### src/rtl/voice_timer_pkg.sv
// Shared types and constants for the voice-path interval timer.
// Holds the FSM state encoding and the sizing defaults used by the timer and its prescaler.
package voice_timer_pkg;

  typedef enum logic [1:0] {
    ST_IDLE  = 2'd0,
    ST_RUN   = 2'd1,
    ST_PAUSE = 2'd2,
    ST_DONE  = 2'd3
  } timer_state_e;

  localparam int             CNT_W_DEF    = 16;
  localparam int             PS_W         = 16;
  localparam logic [PS_W-1:0] PRESCALE_MIN = 16'd2;

endpackage

### src/rtl/voice_timer_ctrl_if.sv
// Command/status bundle between a timer client and voice_timer_ctrl.
// The client drives the i_* commands and observes the registered o_* status.
interface voice_timer_ctrl_if
  import voice_timer_pkg::*;
#(
  parameter int CNT_W = CNT_W_DEF
);

  logic             i_start;
  logic             i_stop;
  logic             i_clear;
  logic [CNT_W-1:0] i_target;
  logic             i_auto_reload;
  logic [CNT_W-1:0] o_count;
  logic             o_tick;
  logic             o_expire;
  logic             o_busy;
  logic [1:0]       o_state;

  modport master (
    output i_start, i_stop, i_clear, i_target, i_auto_reload,
    input  o_count, o_tick, o_expire, o_busy, o_state
  );

  modport slave (
    input  i_start, i_stop, i_clear, i_target, i_auto_reload,
    output o_count, o_tick, o_expire, o_busy, o_state
  );

endinterface

### src/rtl/voice_tick_prescaler.sv
// Clock-to-tick divider: counts 0..PRESCALE-1 while enabled, holds otherwise.
// o_tick flags the terminal count; the owner decides whether that cycle really ticks.
module voice_tick_prescaler
  import voice_timer_pkg::*;
#(
  parameter logic [PS_W-1:0] PRESCALE = 16'd1000
) (
  input  logic clk,
  input  logic i_rst_n,
  input  logic i_en,
  input  logic i_clr,
  output logic o_tick
);

  localparam logic [PS_W-1:0] PS_LAST = PRESCALE - 16'd1;
  localparam logic [PS_W-1:0] PS_ONE  = 16'd1;

  logic [PS_W-1:0] ps_q;
  logic [PS_W-1:0] ps_d;

  assign o_tick = (ps_q == PS_LAST);

  always_comb begin
    ps_d = ps_q;
    if (i_clr) begin
      ps_d = '0;
    end else if (i_en) begin
      ps_d = (ps_q == PS_LAST) ? '0 : ps_q + PS_ONE;
    end
  end

  always_ff @(posedge clk or negedge i_rst_n) begin
    if (!i_rst_n) begin
      ps_q <= '0;
    end else begin
      ps_q <= ps_d;
    end
  end

endmodule

### src/rtl/voice_timer_ctrl.sv
// Tick-based interval timer: start/pause/resume/clear sequencing of a tick counter
// with one-shot or auto-reload expiry. All status outputs are registered.
module voice_timer_ctrl
  import voice_timer_pkg::*;
#(
  parameter logic [PS_W-1:0] PRESCALE = 16'd1000,
  parameter int              CNT_W    = CNT_W_DEF
) (
  input  logic               clk,
  input  logic               i_rst_n,
  voice_timer_ctrl_if.slave  bus
);

  // Out-of-range prescale values are clamped so the divider always has a real period.
  localparam logic [PS_W-1:0]  PS_EFF  = (PRESCALE < PRESCALE_MIN) ? PRESCALE_MIN : PRESCALE;
  localparam logic [CNT_W-1:0] CNT_ONE = CNT_W'(1);

  timer_state_e     state_q, state_d;
  logic [CNT_W-1:0] count_q, count_d;
  logic [CNT_W-1:0] target_q, target_d;
  logic             reload_q, reload_d;
  logic             tick_q, tick_d;
  logic             expire_q, expire_d;
  logic             busy_q, busy_d;
  logic             ps_en, ps_clr, ps_last;

  voice_tick_prescaler #(
    .PRESCALE (PS_EFF)
  ) u_prescaler (
    .clk     (clk),
    .i_rst_n (i_rst_n),
    .i_en    (ps_en),
    .i_clr   (ps_clr),
    .o_tick  (ps_last)
  );

  // Commands are decoded strictly by priority clear > stop > start; the prescaler
  // only advances on RUN cycles that carry no stop/clear, which keeps phase across pauses.
  always_comb begin
    state_d  = state_q;
    count_d  = count_q;
    target_d = target_q;
    reload_d = reload_q;
    tick_d   = 1'b0;
    expire_d = 1'b0;
    ps_en    = 1'b0;
    ps_clr   = 1'b0;

    if (bus.i_clear) begin
      state_d = ST_IDLE;
      count_d = '0;
      ps_clr  = 1'b1;
    end else if (bus.i_stop) begin
      if (state_q == ST_RUN) begin
        state_d = ST_PAUSE;
      end else if (state_q == ST_PAUSE) begin
        state_d = ST_IDLE;
        count_d = '0;
        ps_clr  = 1'b1;
      end
    end else if (bus.i_start && (state_q != ST_RUN)) begin
      state_d = ST_RUN;
      if (state_q != ST_PAUSE) begin
        count_d  = '0;
        target_d = bus.i_target;
        reload_d = bus.i_auto_reload;
        ps_clr   = 1'b1;
      end
    end else if (state_q == ST_RUN) begin
      ps_en = 1'b1;
      if (ps_last) begin
        tick_d = 1'b1;
        // A zero target never matches, so the counter free-runs and wraps.
        if ((target_q != '0) && (count_q == target_q - CNT_ONE)) begin
          expire_d = 1'b1;
          if (reload_q) begin
            count_d = '0;
          end else begin
            count_d = target_q;
            state_d = ST_DONE;
          end
        end else begin
          count_d = count_q + CNT_ONE;
        end
      end
    end

    busy_d = (state_d == ST_RUN);
  end

  always_ff @(posedge clk or negedge i_rst_n) begin
    if (!i_rst_n) begin
      state_q  <= ST_IDLE;
      count_q  <= '0;
      target_q <= '0;
      reload_q <= 1'b0;
      tick_q   <= 1'b0;
      expire_q <= 1'b0;
      busy_q   <= 1'b0;
    end else begin
      state_q  <= state_d;
      count_q  <= count_d;
      target_q <= target_d;
      reload_q <= reload_d;
      tick_q   <= tick_d;
      expire_q <= expire_d;
      busy_q   <= busy_d;
    end
  end

  assign bus.o_count  = count_q;
  assign bus.o_tick   = tick_q;
  assign bus.o_expire = expire_q;
  assign bus.o_busy   = busy_q;
  assign bus.o_state  = state_q;

endmodule

### src/flat_wrapper.sv
// flat-port wrapper written by rule: the top's interface ports become plain ports
module voice_timer_ctrl_flat import voice_timer_pkg::*;
#(
  parameter logic [PS_W-1:0] PRESCALE = 16'd1000,
  parameter int              CNT_W    = CNT_W_DEF
)
  (clk, i_rst_n, bus_i_start, bus_i_stop, bus_i_clear, bus_i_target, bus_i_auto_reload, bus_o_count, bus_o_tick, bus_o_expire, bus_o_busy, bus_o_state);
  voice_timer_ctrl_if #(.CNT_W(CNT_W)) bus_i ();
  input  logic clk;
  input  logic i_rst_n;
  input wire logic [$bits(bus_i.i_start)-1:0] bus_i_start;
  input wire logic [$bits(bus_i.i_stop)-1:0] bus_i_stop;
  input wire logic [$bits(bus_i.i_clear)-1:0] bus_i_clear;
  input wire logic [$bits(bus_i.i_target)-1:0] bus_i_target;
  input wire logic [$bits(bus_i.i_auto_reload)-1:0] bus_i_auto_reload;
  output wire logic [$bits(bus_i.o_count)-1:0] bus_o_count;
  output wire logic [$bits(bus_i.o_tick)-1:0] bus_o_tick;
  output wire logic [$bits(bus_i.o_expire)-1:0] bus_o_expire;
  output wire logic [$bits(bus_i.o_busy)-1:0] bus_o_busy;
  output wire logic [$bits(bus_i.o_state)-1:0] bus_o_state;
  assign bus_i.i_start = bus_i_start;
  assign bus_i.i_stop = bus_i_stop;
  assign bus_i.i_clear = bus_i_clear;
  assign bus_i.i_target = bus_i_target;
  assign bus_i.i_auto_reload = bus_i_auto_reload;
  assign bus_o_count = bus_i.o_count;
  assign bus_o_tick = bus_i.o_tick;
  assign bus_o_expire = bus_i.o_expire;
  assign bus_o_busy = bus_i.o_busy;
  assign bus_o_state = bus_i.o_state;
  voice_timer_ctrl #(.PRESCALE(PRESCALE), .CNT_W(CNT_W)) u_core (.clk(clk), .i_rst_n(i_rst_n), .bus(bus_i));
endmodule
### config.mk
export PLATFORM = asap7
export DESIGN_NAME = voice_timer_ctrl_flat
export DESIGN_NICKNAME = d
export VERILOG_FILES = /design/src/rtl/voice_timer_pkg.sv /design/src/rtl/voice_timer_ctrl_if.sv /design/src/rtl/voice_tick_prescaler.sv /design/src/rtl/voice_timer_ctrl.sv /design/src/flat_wrapper.sv
export SDC_FILE = /design/constraint.sdc
export NUM_CORES = 1
export LEC_CHECK = 0
export ABC_AREA = 1
export BUFFER_PORTS_ARGS = -buffer_cell BUFx2_ASAP7_75t_R
export CAP_MARGIN = 20
export CORE_UTILIZATION = 40
export CORNER = TC
export CTS_BUF_LIST = BUFx4_ASAP7_75t_R
export CTS_CLUSTER_SIZE = 28
export DETAILED_ROUTE_END_ITERATION = 10
export PLACE_DENSITY = 0.58
export SLEW_MARGIN = 5
export SYNTH_ARGS = -nofsm -noshare
export SYNTH_HDL_FRONTEND = slang
export SYNTH_SLANG_ARGS = --single-unit
### constraint.sdc
# times in ps, capacitances in fF
create_clock -name clk -period 481 [get_ports clk]
set_clock_uncertainty 5 [all_clocks]
set_input_delay 72.15 -clock clk [delete_from_list [all_inputs] [get_ports clk]]
set_output_delay 72.15 -clock clk [all_outputs]
set_load 2 [all_outputs]
==> qor.json, run 1 <==
{
  "power": {
    "vdd.ir_drop.worst_v": 0.00173,
    "report.power.total_w": 0.000353,
    "leakage_nw": 51.8,
    "power_per_cell_area_mw_per_mm2": 4750
  },
  "synth": {
    "yosys.area.top_type_share": 0.310,
    "yosys-top-cells-area": "DFFASRHQNx1 31%, NOR2x1 8.9%, NAND2x1 8.6%, XOR2x2 5.8%, OAI21x1 5.5%",
    "asyncSetResetFlopFracSynth": 1.00,
    "synth_most_common_cell": "INVx1",
    "synth_area_leader_cell": "DFFASRHQNx1",
    "area_of_the_mapped_netlist_sq_um": 66.1,
    "ys_seq_area_frac": 0.310,
    "postSynthRegisterBits": 54,
    "netlist_instances": 529,
    "synth_cell_types": 35,
    "synth-warning-count": 1,
    "synth_flop_cell": "DFFASRHQNx1",
    "synth_commonest_cells": "82 x INVx1, 67 x NOR2x1, 65 x NAND2x1",
    "syn_area_per_cell_sq_um": 0.125
  },
  "placement": {
    "detailedPlacementHpwl_microns": 1080,
    "place_worst_setup_slack_ps": 51.8,
    "gp_congestion": 0.563,
    "numPortBuffers": 42
  },
  "sta": {
    "slew-limit-headroom": 0.423,
    "final_setup_vio_count": 0,
    "tns_ps": 0,
    "finalCritPeriodShare": 0.893,
    "number_of_slew_limit_violations_in_the_final_report": 0,
    "final_period_minus_worst_setup_slack_ps": 430,
    "grt_setup_unrepaired": "false",
    "final_worst_setup_slack_ps": 51.5,
    "worst-slew-pin-transition_ps": 185,
    "maxClockFrequency_ghz": 2.33,
    "hold_viol_final": 0
  },
  "setup_path": {
    "timing.setup.critical_path_class": "reg2reg",
    "ff2ff_setup_slack_ps": 51,
    "worstRegToRegCells": 11,
    "startpoint_type": "flop",
    "critPathMaxFanout": 13,
    "worst_r2r_startpoint": "u_core.target_q[6]",
    "crit-reg2reg-capture": "u_core.bus.o_count[1]",
    "cp_data_arrival_time_ps": 466,
    "critical_path_required_time_ps": 518,
    "setup_crit_end_kind": "flop",
    "critPathLaunch": "u_core.target_q[6]"
  },
  "finish": {
    "area_delta_synth_final_pct": 12.5,
    "multi_input_comb_area_sq_um": 40.1,
    "seqCellArea_sq_um": 20.5,
    "num-nets-final": 646,
    "antennaDiodeCount": 0,
    "nFillCells": 844,
    "drive_gt1_frac": 0.218
  },
  "global_routing": {
    "grt_overall_usage": 0.0739,
    "global_route.peak_usage_layer": "M2",
    "grt_max_degree": 40,
    "globalRoute.totalOverflow": 0,
    "grt_util_m4": 0.0123,
    "grt_first_pass_wirelength_microns": 2130,
    "gr-usage-m3": 0.160,
    "vias_in_the_first_global_route": 4370,
    "grt_util_m2": 0.165
  },
  "drt": {
    "drt.antenna.violating_nets": 0,
    "detail_route.drc_violations": 0,
    "routed_wire_length_per_instance_microns": 1.84,
    "routed_wl_microns": 1320,
    "drt_pre_antenna_iters": 3,
    "detail_route.vias_per_cell": 6.36,
    "drt_first_iter_violations": 68,
    "vias": 4567
  },
  "flow_run": {
    "maxCapViolations": 0
  },
  "floorplanning": {
    "boundary_pin_count": 43,
    "std_cell_rows": 47,
    "die_w_microns": 14.9,
    "floorplan.core_area_sq_um": 162,
    "start_util": 0.407,
    "die_y_microns": 14.9,
    "die-area_sq_um": 221
  },
  "worst_hold_path": {
    "timing.hold.worst.class": "in2reg",
    "hold_depth": 2,
    "min-delay-start": "bus_i_target[2]",
    "whs_endpoint": "u_core.target_q[2]"
  },
  "clocking": {
    "clockBufferDepth": 2,
    "cts.reportedPaths.clkPinSlew_ps": 30,
    "cts-buffers-inserted": 5,
    "cts-hold-fix-buffers": 0,
    "setup_fix_buffers_added_after_clock_tree_synthesis": 0,
    "worst_skew_pair.late_latency_ps": 59,
    "cts_sinks": 54,
    "tritoncts": "done",
    "ctsResizeCount": 0,
    "htree_num_levels": 2,
    "cts-root-buf": "BUFx4"
  },
  "outcome": {
    "outcome": "finished clean"
  }
}
## registers in the layout, indices dropped and copies added (netlist names)
register / count
u_core.target_q: 16
u_core.u_prescaler.ps_q: 16
u_core.bus.o_expire: 1
u_core.reload_q: 1
u_core.bus.o_count: 16
u_core.bus.o_busy: 1
u_core.bus.o_tick: 1
u_core.bus.o_state: 2
## critical path: stages, from the launching register on
cell	delay, ps
DFFASRHQNx1	84
NAND2x1	32
NOR2x1	34
NAND3x2	32
NOR2x1	19
XNOR2x1	36
AND2x2	29
AND3x4	26
NAND3x2	40
BUFx6f	38
AOI21x1	14
OAI21x1	16
## how the worst max path moves through the flow
stage,end,cells after the start
6_report,u_core.bus.o_count[1],11
5_1_grt,u_core.bus.o_count[2],11
4_1_cts,u_core.bus.o_count[5],11
3_5_place_dp,u_core.bus.o_count[5],11
3_3_place_gp,u_core.bus.o_count[4],11
2_1_floorplan,u_core.bus.o_count[15],13
## cells in the final DEF, fill, tap and decap left out, types with 8 or more instances in the layout
master	n
NAND3x1	13
AO21x1	39
DFFASRHQNx1	54
XOR2x2	24
AND3x1	23
AND2x2	15
OA21x2	9
BUFx2	42
OAI21x1	31
INVx1	82
NOR3x1	11
NOR2x1	67
NAND2x2	8
AOI21x1	21
TIEHIx1	54
BUFx3	11
NAND2x1	65
AND4x1	8
## power by group
group	internal, W	total (W)	switching (W)
Combinational	0.0000691	0.000172	0.000103
Clock	0.0000238	0.0000656	0.0000418
Sequential	0.0000977	0.000115	0.0000177
Total	0.000191	0.000353	0.000163
## cell type report
cell class / count / area share
repair buffers: 54 / 0.0561
flip-flops and latches: 54 / 0.275
multi-input cells: 370 / 0.540
inverters: 85 / 0.0506
clock inverters: 1 / 0.00118
clock buffers: 6 / 0.00824
well taps: 94 / 0.0369
tie cells: 54 / 0.0318
## routing by layer
metal / wire (microns) / up-vias
M7: 0 / -
M6: 0 / 0
M5: 38 / 0
M4: 67 / 40
M3: 700 / 184
M2: 516 / 2531
M1: - / 1812
## through the flow
| stage | cells | area [sq um] | utilization | hold WS (ps) |
|---|---|---|---|---|
| after global placement | 711 | 73.6 | 0.453 | 55.0 |
| after detailed placement | 711 | 73.6 | 0.453 | 56.7 |
| after floorplan | 582 | 68.4 | - | 46.0 |
| after global routing | 718 | 74.3 | 0.458 | 19.2 |
| final | 718 | 74.3 | 0.458 | 23.0 |
| after CTS | 718 | 74.3 | 0.458 | 21.7 |
## kinds of logic (layout without fill, tap and decap cells)
group	after synthesis	after routing	share of synthesized area
XOR/XNOR	32	32	0.0783
AO/OA/AOI/OAI	107	107	0.175
AND/OR/NAND/NOR	231	231	0.354
flip-flops	54	54	0.310
other	1	54	0.000662
buffers and inverters	104	146	0.0823
Note: power is estimated with default switching activity, not from simulation.
==> inputs of run 2 (changes only) <==
Settings changed: BUFFER_PORTS_ARGS -buffer_cell BUFx2_ASAP7_75t_R to -buffer_cell BUFx4_ASAP7_75t_R, CTS_CLUSTER_DIAMETER from default to 40.
==> run 2 against run 1 <==
  * Wire length about the same
  * Cell count unchanged
  * Critical path depth unchanged
  * Die area unchanged
  * Final area up 1.5%
  * Combinational power about the same
  * Worst setup slack worse by 4.1 ps
  * Critical path type unchanged
  * Largest cell class unchanged
  * Highest routed layer unchanged
==> qor.json, run 2 (synthesis gave the netlist of run 1 again) <==
{
  "setup_path": {
    "timing.setup.critical_path_class": "reg2reg",
    "crit-reg2reg-capture": "u_core.bus.o_count[1]",
    "slowest_delay_ps": 86,
    "worstRegToRegCells": 11,
    "ff2ff_setup_slack_ps": 47,
    "critPathMaxFanout": 13,
    "startpoint_type": "flop",
    "critical_path_required_time_ps": 518,
    "cp_data_arrival_time_ps": 471,
    "list_of_cells_traversed_by_the_critical_path": "NAND2x1 > NOR2x1 > NAND3x2 > NOR2x1 > XNOR2x1 > AND2x2 > AND3x4 > NAND3x2 > BUFx6f > AOI21x1 > OAI21x1",
    "critPathLaunch": "u_core.target_q[6]",
    "cp_slowest_cell": "DFFASRHQNx1",
    "worst_r2r_startpoint": "u_core.target_q[6]",
    "setup_crit_end_kind": "flop"
  },
  "finish": {
    "final_core_util": 0.465,
    "area_delta_synth_final_pct": 14.2,
    "most_common_library_cell_in_the_layout_ignoring_fill_and_taps": "INVx1",
    "drive_gt1_frac": 0.218,
    "antennaDiodeCount": 0,
    "mostFrequentLayoutCells": "82 x INVx1, 67 x NOR2x1, 65 x NAND2x1, 54 x DFFASRHQNx1, 54 x TIEHIx1",
    "num-nets-final": 645,
    "nFillCells": 883
  },
  "worst_hold_path": {
    "timing.hold.worst.class": "in2async"
  },
  "floorplanning": {
    "std_cell_rows": 47,
    "boundary_pin_count": 43,
    "die_w_microns": 14.9,
    "die_y_microns": 14.9,
    "die-area_sq_um": 221,
    "floorplan.core_area_sq_um": 162,
    "start_util": 0.407
  },
  "clocking": {
    "htree_num_levels": 2,
    "ctsResizeCount": 0,
    "cts-buffers-inserted": 5,
    "cts-hold-fix-buffers": 0,
    "setup_fix_buffers_added_after_clock_tree_synthesis": 0,
    "cts_sinks": 54,
    "cts.reportedPaths.clkPinSlew_ps": 31,
    "clockBufferDepth": 2,
    "worst_skew_pair.late_latency_ps": 61,
    "tritoncts": "done",
    "cts-root-buf": "BUFx4"
  },
  "drt": {
    "detail_route.vias_per_cell": 6.40,
    "routed_wire_length_per_instance_microns": 1.84,
    "routed_wl_microns": 1320,
    "detail_route.drc_violations": 0,
    "drt.antenna.violating_nets": 0,
    "vias": 4594,
    "drt_first_iter_violations": 64,
    "drt_pre_antenna_iters": 3
  },
  "power": {
    "vdd.ir_drop.worst_v": 0.00136,
    "power_per_cell_area_mw_per_mm2": 4710,
    "power.share.clock": 0.185,
    "power_frac_comb": 0.490,
    "swShare": 0.466,
    "leakage_nw": 54.8,
    "pwr-share-seq": 0.325,
    "p_int_w": 0.000190,
    "power_switching_w": 0.000166,
    "report.power.total_w": 0.000355
  },
  "placement": {
    "gp_congestion": 0.559,
    "numPortBuffers": 42,
    "detailedPlacementHpwl_microns": 1060
  },
  "outcome": {
    "outcome": "finished clean"
  },
  "global_routing": {
    "grt_overall_usage": 0.0746,
    "globalRoute.totalOverflow": 0,
    "grt_max_degree": 55,
    "grt_first_pass_wirelength_microns": 2140,
    "vias_in_the_first_global_route": 4348
  },
  "sta": {
    "final_period_minus_worst_setup_slack_ps": 434,
    "finalCritPeriodShare": 0.902,
    "hold_viol_final": 0,
    "final_setup_vio_count": 0,
    "worst-slew-pin-transition_ps": 146,
    "tns_ps": 0,
    "grt_setup_unrepaired": "false",
    "slew-limit-headroom": 0.545,
    "number_of_slew_limit_violations_in_the_final_report": 0,
    "maxClockFrequency_ghz": 2.31
  },
  "flow_run": {
    "maxCapViolations": 0
  }
}
-- run 2: changes by cell type in the layout (fill, tap and decap cells not counted) --
| cell | before | now |
|---|---|---|
| BUFx4 | 6 | 47 |
| BUFx2 | 42 | 0 |
| INVx2 | 3 | 5 |
| BUFx3 | 11 | 10 |
-- run 2: worst max path at each step --
stage                     slack [ps]  depth (start not counted)                endpoint
after CTS                         50                         11   u_core.bus.o_count[1]
after global placement            56                         11   u_core.bus.o_count[4]
after global routing              30                         11   u_core.bus.o_count[2]
after detailed placement          50                         11   u_core.bus.o_count[1]
final                             47                         11   u_core.bus.o_count[1]
after floorplan                   93                         13  u_core.bus.o_count[15]
-- run 2: power by group through the flow --
stage	registers [W]	logic, W	clock network, W
3_5_place_dp	0.000119	0.000175	0
3_3_place_gp	0.000118	0.000174	0
2_1_floorplan	0.000111	0.000157	0
5_1_grt	0.000117	0.000184	0.0000711
6_report	0.000116	0.000174	0.0000656
4_1_cts	0.000116	0.000175	0.0000674
-- run 2: final cells by class --
type	instances	area (sq um)	area share
inverters	85	3.76	0.0498
clock buffers	5	0.510	0.00676
repair buffers	53	5.31	0.0703
well taps	94	2.74	0.0363
clock inverters	3	0.204	0.00270
flip-flops and latches	54	20.5	0.271
multi-input cells	370	40.1	0.531
tie cells	54	2.36	0.0313
-- run 2: metal layers --
layer	up-vias	wire length, microns	GRT usage
M6	0	0	0
M3	187	698	0.160
M5	0	40	0.0211
M2	2557	499	0.165
M4	39	85	0.0129
M7	-	0	0
M1	1811	-	-
-- run 2: critical path, delay by kind of cell, from the launching register on --
family / cells / cell delay (ps)
buffers and inverters: 1 / 38
DFF: 1 / 86
and+or+nand+nor: 7 / 213
AOI/OAI and AO/OA: 2 / 30
xor gates and xnor gates: 1 / 36
-- run 2: per-stage QoR --
step	std cells	setup slack, ps	area, sq um	hold slack [ps]
3_5_place_dp	710	49.7	74.8	55.2
4_1_cts	718	49.6	75.5	25.5
2_1_floorplan	582	93.2	68.4	46.0
3_3_place_gp	710	56.1	74.8	54.7
5_1_grt	718	29.8	75.5	18.8
6_report	718	47.3	75.5	19.6
==> inputs of run 3 (changes only) <==
Settings changed: CORE_MARGIN from default to 3, CTS_CLUSTER_DIAMETER 40 to 30, PLACE_DENSITY 0.58 to 0.56.
==> run 3 against run 2 <==
  * Via count fell by 0.39%
  * Clock power increased by 11%
  * Critical path type unchanged
  * Sequential power barely moved
  * Clock-buffer cell count stayed put
  * Largest cell class unchanged
  * Cell count shrank 0.42%
  * First-iteration DRC count up 7.8%
  * Register-to-register slack improved by 20 ps
  * Non-clock buffer count shrank 1
==> qor.json, run 3 (synthesis gave the netlist of run 1 again) <==
{
  "clocking": {
    "clockBufferDepth": 2,
    "worst_skew_pair.late_latency_ps": 63,
    "cts_sinks": 54,
    "ctsResizeCount": 0,
    "cts-root-buf": "BUFx4",
    "cts-hold-fix-buffers": 0,
    "setup_fix_buffers_added_after_clock_tree_synthesis": 0,
    "cts-buffers-inserted": 5,
    "cts.reportedPaths.clkPinSlew_ps": 35,
    "tritoncts": "done",
    "htree_num_levels": 2
  },
  "floorplanning": {
    "die_y_microns": 18.9,
    "start_util": 0.416,
    "std_cell_rows": 46,
    "boundary_pin_count": 43,
    "die_w_microns": 18.9,
    "floorplan.core_area_sq_um": 159,
    "die-area_sq_um": 355
  },
  "sta": {
    "tns_ps": 0,
    "hold_viol_final": 0,
    "maxClockFrequency_ghz": 2.42,
    "worst-slew-pin-transition_ps": 174,
    "hold_slack_ps": 9.11,
    "final_period_minus_worst_setup_slack_ps": 413,
    "grt_setup_unrepaired": "false",
    "final_setup_vio_count": 0,
    "slew-limit-headroom": 0.456,
    "finalCritPeriodShare": 0.860,
    "number_of_slew_limit_violations_in_the_final_report": 0
  },
  "global_routing": {
    "grt_max_degree": 55,
    "vias_in_the_first_global_route": 4375,
    "grt_first_pass_wirelength_microns": 2300,
    "globalRoute.totalOverflow": 0,
    "grt_overall_usage": 0.0496
  },
  "power": {
    "power_per_cell_area_mw_per_mm2": 4800,
    "vdd.ir_drop.worst_v": 0.00162,
    "leakage_nw": 54.7
  },
  "finish": {
    "mostFrequentLayoutCells": "82 x INVx1, 67 x NOR2x1, 65 x NAND2x1, 54 x DFFASRHQNx1, 54 x TIEHIx1",
    "nFillCells": 905,
    "finalInstanceArea_sq_um": 75.4,
    "final_core_util": 0.474,
    "most_common_library_cell_in_the_layout_ignoring_fill_and_taps": "INVx1",
    "drive_gt1_frac": 0.217,
    "antennaDiodeCount": 0,
    "layoutNonFillerInstCount": 715,
    "num-nets-final": 644,
    "area_delta_synth_final_pct": 14.1
  },
  "placement": {
    "place_inst": 707,
    "gp_congestion": 0.563,
    "detailedPlacementHpwl_microns": 1180,
    "placed_cell_area_sq_um": 74.5,
    "numPortBuffers": 42
  },
  "drt": {
    "detail_route.vias_per_cell": 6.40,
    "drt_pre_antenna_iters": 4,
    "detail_route.drc_violations": 0,
    "detailroute.wirelength.m4_microns": 79,
    "routed_wl_microns": 1450,
    "routed_wire_length_per_instance_microns": 2.03,
    "drt.antenna.violating_nets": 0,
    "vias": 4576,
    "drt_first_iter_violations": 69,
    "route.m3.wl_microns": 743,
    "m2_length_microns": 566
  },
  "setup_path": {
    "crit-reg2reg-capture": "u_core.bus.o_count[15]",
    "startpoint_type": "flop",
    "critical_path_required_time_ps": 522,
    "critPathLaunch": "u_core.bus.o_count[0]",
    "setup_crit_end_kind": "flop",
    "worst_r2r_startpoint": "u_core.bus.o_count[0]",
    "ff2ff_setup_slack_ps": 68,
    "setup_crit_end": "u_core.bus.o_count[15]",
    "timing.setup.critical_path_class": "reg2reg",
    "worstRegToRegCells": 12,
    "cp_data_arrival_time_ps": 455,
    "critPathMaxFanout": 6
  },
  "flow_run": {
    "maxCapViolations": 0
  },
  "worst_hold_path": {
    "timing.hold.worst.class": "in2async"
  },
  "outcome": {
    "outcome": "finished clean"
  }
}
## run 3: layout make-up
class	instances	area [sq um]	share of cell area
tie	54	2.36	0.0313
clock buffer	5	0.510	0.00677
inverter	85	3.76	0.0499
multi-input combinational	370	40.1	0.532
tap	92	2.68	0.0356
timing repair buffer	52	5.16	0.0685
clock inverter	3	0.306	0.00406
sequential	54	20.5	0.272
## run 3: worst max-delay path: stages (launching register included)
cell         delay [ps]
DFFASRHQNx1          89
NOR2x1               41
NAND2x1              37
NOR3x1               31
NAND3x1              32
NOR2x1               27
NAND3x1              25
NOR2x1               24
NAND3x1              25
OAI21x1              18
NAND2x2              16
NOR2x1               12
OAI21x1              12
## run 3: worst min-delay path by stage
stage                               start                          to  slack, ps  depth (start not counted)
2_1_floorplan                     i_rst_n           u_core.bus.o_busy         46                          0
3_3_place_gp   u_core.u_prescaler.ps_q[0]  u_core.u_prescaler.ps_q[0]         55                          1
3_5_place_dp   u_core.u_prescaler.ps_q[0]  u_core.u_prescaler.ps_q[0]         57                          1
4_1_cts                  bus_i_target[15]         u_core.target_q[15]         25                          2
5_1_grt                           i_rst_n      u_core.bus.o_count[15]         13                          1
6_report                          i_rst_n      u_core.bus.o_count[15]          9                          1
## run 3: power by group
group | switching, W | internal [W] | total, W
clock | 0.0000497 | 0.0000230 | 0.0000727
combinational | 0.000102 | 0.0000698 | 0.000172
sequential | 0.0000200 | 0.0000976 | 0.000118
## run 3: stage by stage
stage | setup slack [ps] | total power [W]
2_1_floorplan | 93.2 | 0.000268
3_3_place_gp | 72.3 | 0.000292
3_5_place_dp | 68.5 | 0.000293
4_1_cts | 67.5 | 0.000365
5_1_grt | 47.5 | 0.000378
6_report | 67.5 | 0.000362
## run 3: routing by layer
layer,global-route usage,share of wire,vias up
M1,-,-,1811
M4,0.0136,0.054,46
M2,0.106,0.39,2536
M5,0.0151,0.043,0
M7,0,0,-
M6,0,0,0
M3,0.104,0.51,183
